[config.mk]
export PLATFORM = asap7
export DESIGN_NAME = serial_word_feeder
export DESIGN_NICKNAME = d
export VERILOG_FILES = /design/src/rtl/serial_word_feeder.sv
export SDC_FILE = /design/constraint.sdc
export NUM_CORES = 1
export LEC_CHECK = 0
export BUFFER_PORTS_ARGS = -buffer_cell BUFx2_ASAP7_75t_R
export CAP_MARGIN = 20
export CORE_MARGIN = 1.2
export CORE_UTILIZATION = 55
export CORNER = TC
export CTS_CLUSTER_DIAMETER = 15
export CTS_CLUSTER_SIZE = 30
export DETAILED_ROUTE_END_ITERATION = 7
export PLACE_DENSITY = 0.81
export SYNTH_ARGS = -nofsm -noshare
export SYNTH_HDL_FRONTEND = slang
export SYNTH_SLANG_ARGS = --single-unit
[constraint.sdc]
# times in ps, capacitances in fF
create_clock -name clk -period 624 [get_ports clk]
set_clock_uncertainty 10 [all_clocks]
set_input_delay 124.8 -clock clk [delete_from_list [all_inputs] [get_ports clk]]
set_output_delay 124.8 -clock clk [all_outputs]
set_load 2 [all_outputs]
[src/rtl/serial_word_feeder.sv]
// Parallel-to-serial front end for the serial residue machine: takes a word on a
// valid/ready handshake and plays it out MSB-first, framed by a clear pulse and a done pulse.
module serial_word_feeder #(
  parameter int WIDTH = 8,
  localparam int CW   = (WIDTH > 1) ? $clog2(WIDTH) : 1
) (
  input  logic             clk,
  input  logic             reset,
  input  logic [WIDTH-1:0] din,
  input  logic             din_valid,
  output logic             din_ready,
  input  logic             hold,
  output logic             I,
  output logic             bit_valid,
  output logic             frame_clr,
  output logic             busy,
  output logic             done,
  output logic [1:0]       state_dbg
);

  // Handshake: a word transfers on a rising edge where din_valid && din_ready.
  // din_ready is high only in IDLE, so din is sampled exactly once per frame and
  // a producer may hold din_valid high across a whole frame without duplication.

  typedef enum logic [1:0] {
    IDLE  = 2'd0,
    CLEAR = 2'd1,
    SHIFT = 2'd2,
    DONE  = 2'd3
  } state_t;

  state_t           state;
  logic [WIDTH-1:0] sreg;
  logic [CW-1:0]    cnt;

  always_ff @(posedge clk or negedge reset) begin
    if (!reset) begin
      state <= IDLE;
      sreg  <= '0;
      cnt   <= '0;
    end else begin
      case (state)
        IDLE: begin
          if (din_valid) begin
            sreg  <= din;
            cnt   <= CW'(WIDTH - 1);
            state <= CLEAR;
          end
        end
        CLEAR: state <= SHIFT;
        SHIFT: begin
          // A held cycle freezes everything so the same bit stays on I.
          if (!hold) begin
            sreg <= sreg << 1;
            if (cnt == '0) begin
              state <= DONE;
            end else begin
              cnt <= cnt - CW'(1);
            end
          end
        end
        DONE: state <= IDLE;
        default: state <= IDLE;
      endcase
    end
  end

  // All outputs decode registered state; bit_valid additionally masks held
  // cycles so the residue stage never consumes a repeated bit.
  assign din_ready = (state == IDLE);
  assign frame_clr = (state == CLEAR);
  assign done      = (state == DONE);
  assign busy      = (state != IDLE);
  assign I         = (state == SHIFT) & sreg[WIDTH-1];
  assign bit_valid = (state == SHIFT) & ~hold;
  assign state_dbg = state;

endmodule
Word level (Yosys, flattened, before mapping)
Index checks and enable logic that the tools add are counted.
{"block": "totals", "elab_cells": 32, "regBits": 13, "output_inout_bits": 8, "in_bits": 12}
{"block": "classes", "reduce_logical": 7, "bitwise": 3, "muxes": 11, "n_eq_ne": 7, "n_addsub": 1}
{"operator": "8-bit 2-to-1 mux", "n": 2}
{"operator": "8-bit case mux with 2 select lines", "n": 1}
{"operator": "3-bit 2-to-1 mux", "n": 3}
{"operator": "2-bit != test (second input constant)", "n": 4}
{"operator": "2-bit case mux with 4 select lines", "n": 1}
{"operator": "2-bit 2-to-1 mux", "n": 3}
{"operator": "3-bit case mux with 2 select lines", "n": 1}
{"operator": "3-bit AND reduction", "n": 2}
{"operator": "2-bit == test (second input constant)", "n": 2}
{"operator": "4-bit AND reduction", "n": 1}
{"operator": "2-bit nonzero test", "n": 2}
{"operator": "3-bit logical NOT", "n": 1}
{"operator": "3-bit by 1-bit subtractor with 3-bit output (second input constant)", "n": 1}
{"operator": "1-bit bitwise AND", "n": 2}
{"operator": "2-bit by 1-bit == test with 1-bit output (second input constant)", "n": 1}
{"operator": "2-bit logical NOT", "n": 1}
{"operator": "1-bit inverter", "n": 1}

Longest topological paths before layout
Gate-level depths: netlist of the first run.
{"block": "logic_depth", "ltp_word": 4, "ltp_mapped": 5, "depth_no_buf": 4}

Worst setup path after synthesis of the first run
No wires, ideal clock.
{"block": "synth_path", "path_kind": "input port to output port", "start": "input port hold", "end": "output port bit_valid", "path_buffers": 0, "path_stages": 2, "arrival_time_ps": 170.9, "slack_ps": 318.3, "cell_sequence": "INVx1 > AND3x1"}
{"block": "synth_via", "elab_chain_cells": 2}
{"element": "start, declared", "line_no": "12", "source": "input logic hold,"}
{"element": "1-bit inverter", "line_no": "75", "source": "assign bit_valid = (state == SHIFT) & ~hold;"}
{"element": "1-bit bitwise AND", "line_no": "75"}
{"element": "end, declared", "line_no": "14", "source": "output logic bit_valid,"}
Every way passes these cells.

Worst setup path in the final report of the first run
{"block": "layout_path", "start": "register state[1] (netlist: state_dbg[1])", "end": "output port I"}
{"block": "layout_via", "elab_chain_cells": 2}
{"element": "start, declared", "line_no": "32", "source": "state_t state;"}
{"element": "start signal, assigned", "line_no": "38", "source": "state <= IDLE;"}
{"element": "start signal, assigned", "line_no": "47", "source": "state <= CLEAR;"}
{"element": "start signal, assigned", "line_no": "50", "source": "CLEAR: state <= SHIFT;"}
{"element": "2-bit == test", "line_no": "74", "source": "assign I = (state == SHIFT) & sreg[WIDTH-1];"}
{"element": "1-bit bitwise AND", "line_no": "74"}
{"element": "end, declared", "line_no": "13", "source": "output logic I,"}
Every way passes these cells.

==> reports/metrics.cfg, run 1 <==
[global_routing]
grt_pass1_wl_um = 352
grt_max_degree = 22
grt_usage_pct = 5.56
first_global_vias = 821
overflow = 0

[min_path]
min_path_cells = 1
worstHoldStart = sreg[1]
hp-class = flip-flop to flip-flop
whs_endpoint = sreg[1]

[power]
peakVddDrop_mv = 4.15
p_leak_nw = 8.64
p_per_area_mw_per_mm2 = 11000

[clock_network]
htreeDepth = 1
tritoncts = done
path_clk_slew_ps = 24
cts_buffers = 3
cts.sinks = 13
cts-root-buf = BUFx2
cts_setup_buffers = 0
clock_path_buffers = 2
post_cts_resized = 0
cts-hold-fix-buffers = 0
clock_latency_ps = 41

[final_layout]
final_common_cell = BUFx2
postLayoutCoreUtil_pct = 71.3
nets = 122
mostFrequentLayoutCells = BUFx2 (23), DFFASRHQNx1 (13), TIEHIx1 (13), OR3x1 (8), AND4x1 (8)
syn_to_final_growth_pct = 19.0
diodes = 0
drive_above_1_share_pct = 30.3

[synth]
ys_ff_latch = 13
synth-xor-area-share_pct = 1.35
synth_fa_ha_area_share_pct = 0
synth.avg_cell_area_um2 = 0.149
yosys_warnings = 1
synth_seq_area_share_pct = 41.5
synth-simple-area-share_pct = 23.6
async_flop_share_pct = 100
yosysUniqueCellTypes = 25
synth_compound_area_share_pct = 22.7
synth_comb_area_leader = simple AND/OR/NAND/NOR gates
synthCells = 80
netlist_area_um2 = 11.9
synth_ff_type = DFFASRHQNx1

[worst_setup_path]
reg2reg_from = state_dbg[1]
cp_max_fo = 21
r2r_cells = 4
endpoint_kind = output pin
start_kind = flip-flop
rrSetupSlack_ps = 326
worstPathRequired_ps = 489
crit_arrival_ps = 283
critical_path_class = flip-flop to output pin
rr_endpoint = cnt[1]

[floorplan]
start_util_pct = 59.9
io_pins = 20
fp-row-count = 16
die_y_um = 7.05
core_area_um2 = 19.8
fp.dieW_um = 7.05
dieArea_um2 = 49.7

[timing]
fmax_mhz = 2390
worstMarginPinSlew_ps = 205
max_slew_margin_pct = 36.1
final_hold_viol_count = 0
timing.final.max_slew_violations = 0
setup_tns_ps = 0
setup_viol = 0
setup_ws_ps = 206
timing.final.crit_share_pct = 67.0
rsz0062_at_grt = no
fin_crit_ps = 418

[route]
drc = 0
via_per_inst = 6.08
firstDrtPassIters = 2
postRouteAntennaNets = 0
drt_wl_total_um = 210
drt_iter0_markers = 24
vias = 857
wl_per_cell_um = 1.49

[run]
maxCapViolCount = 0

[placed_design]
gp_congestion = 0.493
numPortBuffers = 19
dp_hpwl_um = 163
pre_cts_slack_ps = 255

[run_status]
outcome = complete, no violations

cell type report:
| class | count | area (um2) |
|---|---|---|
| inverter | 7 | 0.379 |
| timing repair buffer | 19 | 1.39 |
| sequential | 13 | 4.93 |
| multi-input combinational | 53 | 5.66 |
| tie | 13 | 0.569 |
| clock buffer | 4 | 0.292 |
| fill | 121 | 5.69 |
| tap | 32 | 0.933 |
logic make-up (layout without fill, tap and decap cells):
| family | count (synthesis) | in the layout |
|---|---|---|
| AO/OA/AOI/OAI | 23 | 23 |
| XOR/XNOR | 1 | 1 |
| buffers and inverters | 13 | 30 |
| flip-flops | 13 | 13 |
| other | 1 | 13 |
| AND/OR/NAND/NOR | 29 | 29 |
per-stage QoR:
step	cell area, um2	power [mW]	std cells	hold WS, ps
after floorplan	12.4	0.138	92	45.7
final	14.1	0.156	141	46.9
after detailed placement	13.9	0.142	137	48.0
after global placement	13.9	0.141	137	47.5
after CTS	14.1	0.156	141	47.0
after global routing	14.1	0.163	141	48.9
synthesized netlist by cell type, drive strengths merged, types with 2 or more instances:
library cell	n	area, um2
AND2	2	0.175
AND3	3	0.262
AND4	8	0.816
AO21	2	0.175
AOI21	7	0.816
BUF	6	0.875
DFFASRHQN	13	4.93
INV	7	0.379
NAND2	3	0.321
NOR2	2	0.175
OA21	2	0.204
OAI21	7	0.816
OAI22	2	0.292
OR3	8	0.700
worst max-delay path by stage:
stage	start	to	slack [ps]	cells after the start
final	state_dbg[1]	I	206	4
after global routing	state_dbg[1]	I	192	4
after CTS	state_dbg[1]	I	206	4
after detailed placement	state_dbg[1]	I	255	4
after global placement	state_dbg[1]	I	257	4
after floorplan	hold	bit_valid	318	2
flip-flops by register name (all words and copies together), names as in the netlist:
register,cells
sreg,8
cnt,3
state_dbg,2
routing by layer:
layer  GRT usage (%)  routed length, um  up-vias
M1                 -                  -      328
M2              12.4                 81      462
M3              9.71                 98       51
M4              2.33                 20       16
M5              3.16                 11        0
M6                 0                  0        0
M7                 0                  0        -
where the power goes:
| group | switching (mW) | total, mW | leakage, nW | internal, mW |
|---|---|---|---|---|
| combinational | 0.0408 | 0.0783 | 5.98 | 0.0375 |
| sequential | 0.0205 | 0.0633 | 2.39 | 0.0428 |
| clock | 0.00789 | 0.0144 | 0.273 | 0.00651 |
| total | 0.0691 | 0.156 | 8.64 | 0.0868 |
worst max-delay path, cell delays in order (launching register included):
cell,delay (ps)
DFFASRHQNx1,147
INVx5,30
NAND2x1,26
NOR2x1,14
BUFx2,23
Note: power is estimated with default switching activity, not from simulation.
==> inputs of run 2 (changes only) <==
--- a/config.mk
+++ b/config.mk
@@ -8,12 +8,12 @@
 export BUFFER_PORTS_ARGS = -buffer_cell BUFx2_ASAP7_75t_R
 export CAP_MARGIN = 20
 export CORE_MARGIN = 1.2
-export CORE_UTILIZATION = 55
+export CORE_UTILIZATION = 53
 export CORNER = TC
 export CTS_CLUSTER_DIAMETER = 15
 export CTS_CLUSTER_SIZE = 30
 export DETAILED_ROUTE_END_ITERATION = 7
-export PLACE_DENSITY = 0.81
+export PLACE_DENSITY = 0.79
 export SYNTH_ARGS = -nofsm -noshare
 export SYNTH_HDL_FRONTEND = slang
 export SYNTH_SLANG_ARGS = --single-unit
==> constraint.sdc (replaced) <==
# times in ps, capacitances in fF
create_clock -name clk -period 405 [get_ports clk]
set_clock_uncertainty 10 [all_clocks]
set_input_delay 81 -clock clk [delete_from_list [all_inputs] [get_ports clk]]
set_output_delay 81 -clock clk [all_outputs]
set_load 2 [all_outputs]
==> reports/metrics.cfg, run 2 (synthesis gave the netlist of run 1 again) <==
[power]
peakVddDrop_mv = 6.46
p_leak_nw = 8.75
p_per_area_mw_per_mm2 = 17000

[route]
wl_m2_um = 76
drc = 0
m4_length_um = 22
firstDrtPassIters = 2
postRouteAntennaNets = 0
wl_per_cell_um = 1.46
wl_m3_um = 97
vias = 851
drt_wl_total_um = 208
via_per_inst = 5.99
drt_iter0_markers = 28

[clock_network]
cts-root-buf = BUFx2
htreeDepth = 1
cts.sinks = 13
tritoncts = done
clock_path_buffers = 2
cts_setup_buffers = 0
cts_buffers = 3
cts-hold-fix-buffers = 0
post_cts_resized = 0
path_clk_slew_ps = 25
clock_latency_ps = 42

[final_layout]
final_common_cell = BUFx2
nets = 123
regMostFlops = sreg
mostFrequentLayoutCells = BUFx2 (23), DFFASRHQNx1 (13), TIEHIx1 (13), OR3x1 (8), AND4x1 (8)
diodes = 0
drive_above_1_share_pct = 30.9
fin_area_um2 = 14.2
largest_register_ffs = 8
syn_to_final_growth_pct = 19.8

[global_routing]
overflow = 0
first_global_vias = 802
grt_pass1_wl_um = 349
grt_max_degree = 18
grt_usage_pct = 5.55

[worst_setup_path]
start_kind = flip-flop
worstPathRequired_ps = 314
r2r_cells = 4
reg2reg_from = state_dbg[0]
cp_max_fo = 17
rr_endpoint = sreg[4]
critical_path_class = flip-flop to output pin
rrSetupSlack_ps = 141
endpoint_kind = output pin
crit_arrival_ps = 262

[timing]
fin_crit_ps = 353
timing.final.crit_share_pct = 87.3
fmax_mhz = 2830
timing.final.max_slew_violations = 0
worstMarginPinSlew_ps = 106
setup_tns_ps = 0
max_slew_margin_pct = 66.7
setup_viol = 0
rsz0062_at_grt = no
final_hold_viol_count = 0

[run_status]
outcome = complete, no violations

[run]
maxCapViolCount = 0

[floorplan]
dieArea_um2 = 50.9
core_area_um2 = 20.1
fp-row-count = 16
start_util_pct = 59.2
die_y_um = 7.13
fp.dieW_um = 7.13
io_pins = 20

[placed_design]
dp_hpwl_um = 161
dpl-instance-area_um2 = 13.9
numPortBuffers = 19
gp_congestion = 0.462

[min_path]
hp-class = primary input to async pin

## run 2: cell count changes in the layout (fill, tap and decap cells not counted)
cell and delta:
BUFx3 +1
## run 2: final cells by class
class,instances,area (um2)
flip-flops and latches,13,4.93
inverters,7,0.379
multi-input cells,53,5.66
fillers,105,5.83
clock buffers,4,0.292
tie cells,13,0.569
repair buffers,20,1.47
well taps,32,0.933
## run 2: through the flow
stage                     hold slack [ps]  utilization, %  instances  setup WS (ps)  total power, mW
after floorplan                      45.7               -         92            144            0.213
after global routing                 27.5            70.9        142           40.8            0.252
after CTS                            27.6            70.9        142           51.4            0.242
after detailed placement             48.0            69.5        138            102            0.220
after global placement               48.0            69.5        138            106            0.219
final                                27.1            70.9        142           51.6            0.241
## run 2: worst max path at each step
stage	start	to	slack, ps
after CTS	state_dbg[0]	frame_clr	51
after global placement	state_dbg[0]	frame_clr	106
after floorplan	state_dbg[1]	din_ready	144
after detailed placement	state_dbg[0]	frame_clr	102
after global routing	state_dbg[0]	frame_clr	41
final	state_dbg[0]	frame_clr	52
## run 2: per-layer routing
metal | track usage [%] | vias to the layer above | share of wire (%)
M5 | 2.79 | 0 | 5.8
M1 | - | 330 | -
M4 | 2.39 | 14 | 11
M3 | 10.3 | 54 | 47
M2 | 11.9 | 453 | 37
M7 | 0 | - | 0
M6 | 0 | 0 | 0
## run 2: report_power, final
| part | switching [mW] | internal (mW) | leakage [nW] |
|---|---|---|---|
| combinational | 0.0713 | 0.0578 | 6.08 |
| clock | 0.0124 | 0.0100 | 0.273 |
| sequential | 0.0238 | 0.0659 | 2.39 |
## run 2: worst max-delay path, cell delays in order, from the launching register on
cell         delay (ps)
DFFASRHQNx1         103
INVx2                61
AND2x2               34
BUFx2                21
==> inputs of run 3 (changes only) <==
--- a/config.mk
+++ b/config.mk
@@ -10,6 +10,7 @@
 export CORE_MARGIN = 1.2
 export CORE_UTILIZATION = 53
 export CORNER = TC
+export CTS_BUF_LIST = BUFx4_ASAP7_75t_R BUFx8_ASAP7_75t_R BUFx16f_ASAP7_75t_R
 export CTS_CLUSTER_DIAMETER = 15
 export CTS_CLUSTER_SIZE = 30
 export DETAILED_ROUTE_END_ITERATION = 7
==> reports/metrics.cfg, run 3 (synthesis gave the netlist of run 1 again) <==
[clock_network]
cts.sinks = 13
cts_setup_buffers = 0
cts-hold-fix-buffers = 0
clock_latency_ps = 49
cts-root-buf = BUFx4
tritoncts = done
clock_path_buffers = 2
path_clk_slew_ps = 17
htreeDepth = 1
post_cts_resized = 0
cts_buffers = 3

[timing]
fin_crit_ps = 359
timing.final.max_slew_violations = 0
worstMarginPinSlew_ps = 108
rsz0062_at_grt = no
max_slew_margin_pct = 66.1
whs_ps = 22.8
setup_tns_ps = 0
setup_ws_ps = 45.8
final_hold_viol_count = 0
timing.final.crit_share_pct = 88.7
setup_viol = 0
fmax_mhz = 2780

[final_layout]
fin_cells = 142
postLayoutCoreUtil_pct = 71.5
syn_to_final_growth_pct = 20.7
final_common_cell = BUFx2
largest_register_ffs = 8
mostFrequentLayoutCells = BUFx2 (19), DFFASRHQNx1 (13), TIEHIx1 (13), OR3x1 (8), AND4x1 (8)
fin_area_um2 = 14.3
diodes = 0
regMostFlops = sreg
drive_above_1_share_pct = 30.9
fillers = 101
nets = 123

[route]
firstDrtPassIters = 2
vias = 860
postRouteAntennaNets = 0
drc = 0
wl_m2_um = 77
drt_wl_total_um = 211
wl_per_cell_um = 1.49
via_per_inst = 6.06
m4_length_um = 24
wl_m3_um = 98
drt_iter0_markers = 25

[run_status]
outcome = complete, no violations

[worst_setup_path]
crit_cells = 3
r2r_cells = 4
critical_path_class = flip-flop to output pin
cp_cell_sequence = INVx2, AND2x2, BUFx2
rr_endpoint = sreg[4]
crit_arrival_ps = 268
reg2reg_from = state_dbg[0]
cp_num_buf_inv = 2
start_kind = flip-flop
cp_max_fo = 17
worstPathRequired_ps = 314
rrSetupSlack_ps = 142
slowest_stage = DFFASRHQNx1
endpoint_kind = output pin
critPathMaxStageDelay_ps = 102
critical-path-top-delay-family = flip-flops

[placed_design]
numPortBuffers = 19
pre_cts_slack_ps = 102
gp_congestion = 0.462
dp_hpwl_um = 161
dp.cells = 138
dpl-instance-area_um2 = 13.9

[global_routing]
grtUsagem2_pct = 12.3
overflow = 0
use_m3_pct = 10.3
first_global_vias = 804
grt_usage_pct = 5.63
grt-busiest-layer = M2
gr-usage-m4_pct = 2.39
grt_pass1_wl_um = 357
grt_max_degree = 18

[run]
maxCapViolCount = 0

[floorplan]
die_y_um = 7.13
io_pins = 20
dieArea_um2 = 50.9
fp.dieW_um = 7.13
fp-row-count = 16
start_util_pct = 59.2
core_area_um2 = 20.1

[power]
p_leak_nw = 8.95
peakVddDrop_mv = 6.94
p_per_area_mw_per_mm2 = 17400
power.total_uw = 249

[min_path]
hp-class = primary input to async pin

==> run 3: power by group <==
| part | leakage (nW) | internal [mW] | switching, mW |
|---|---|---|---|
| Clock | 0.477 | 0.0176 | 0.0120 |
| Combinational | 6.08 | 0.0578 | 0.0714 |
| Sequential | 2.39 | 0.0662 | 0.0239 |
==> run 3: final cells by class <==
cell class	count	area [um2]	share of cell area [%]
tie cells	13	0.569	3.96
clock buffers	4	0.408	2.85
inverters	7	0.379	2.64
repair buffers	20	1.47	10.3
multi-input cells	53	5.66	39.4
well taps	32	0.933	6.50
flip-flops and latches	13	4.93	34.3
==> run 3: worst max path at each step <==
stage	startpoint	to
2_1_floorplan	state_dbg[1]	din_ready
3_3_place_gp	state_dbg[0]	frame_clr
3_5_place_dp	state_dbg[0]	frame_clr
4_1_cts	state_dbg[0]	frame_clr
5_1_grt	state_dbg[0]	frame_clr
6_report	state_dbg[0]	frame_clr
==> run 3: worst register-to-register path: stages, from the launching register on <==
cell,delay (ps)
DFFASRHQNx1,103
INVx2,58
OR3x1,41
AND4x1,20
AOI21x1,13
==> run 3: layer usage <==
layer  vias to the layer above  part of all wire, %
M1                         330                    -
M6                           0                    0
M2                         460                   36
M7                           -                    0
M5                           0                  5.2
M3                          57                   46
M4                          13                   11
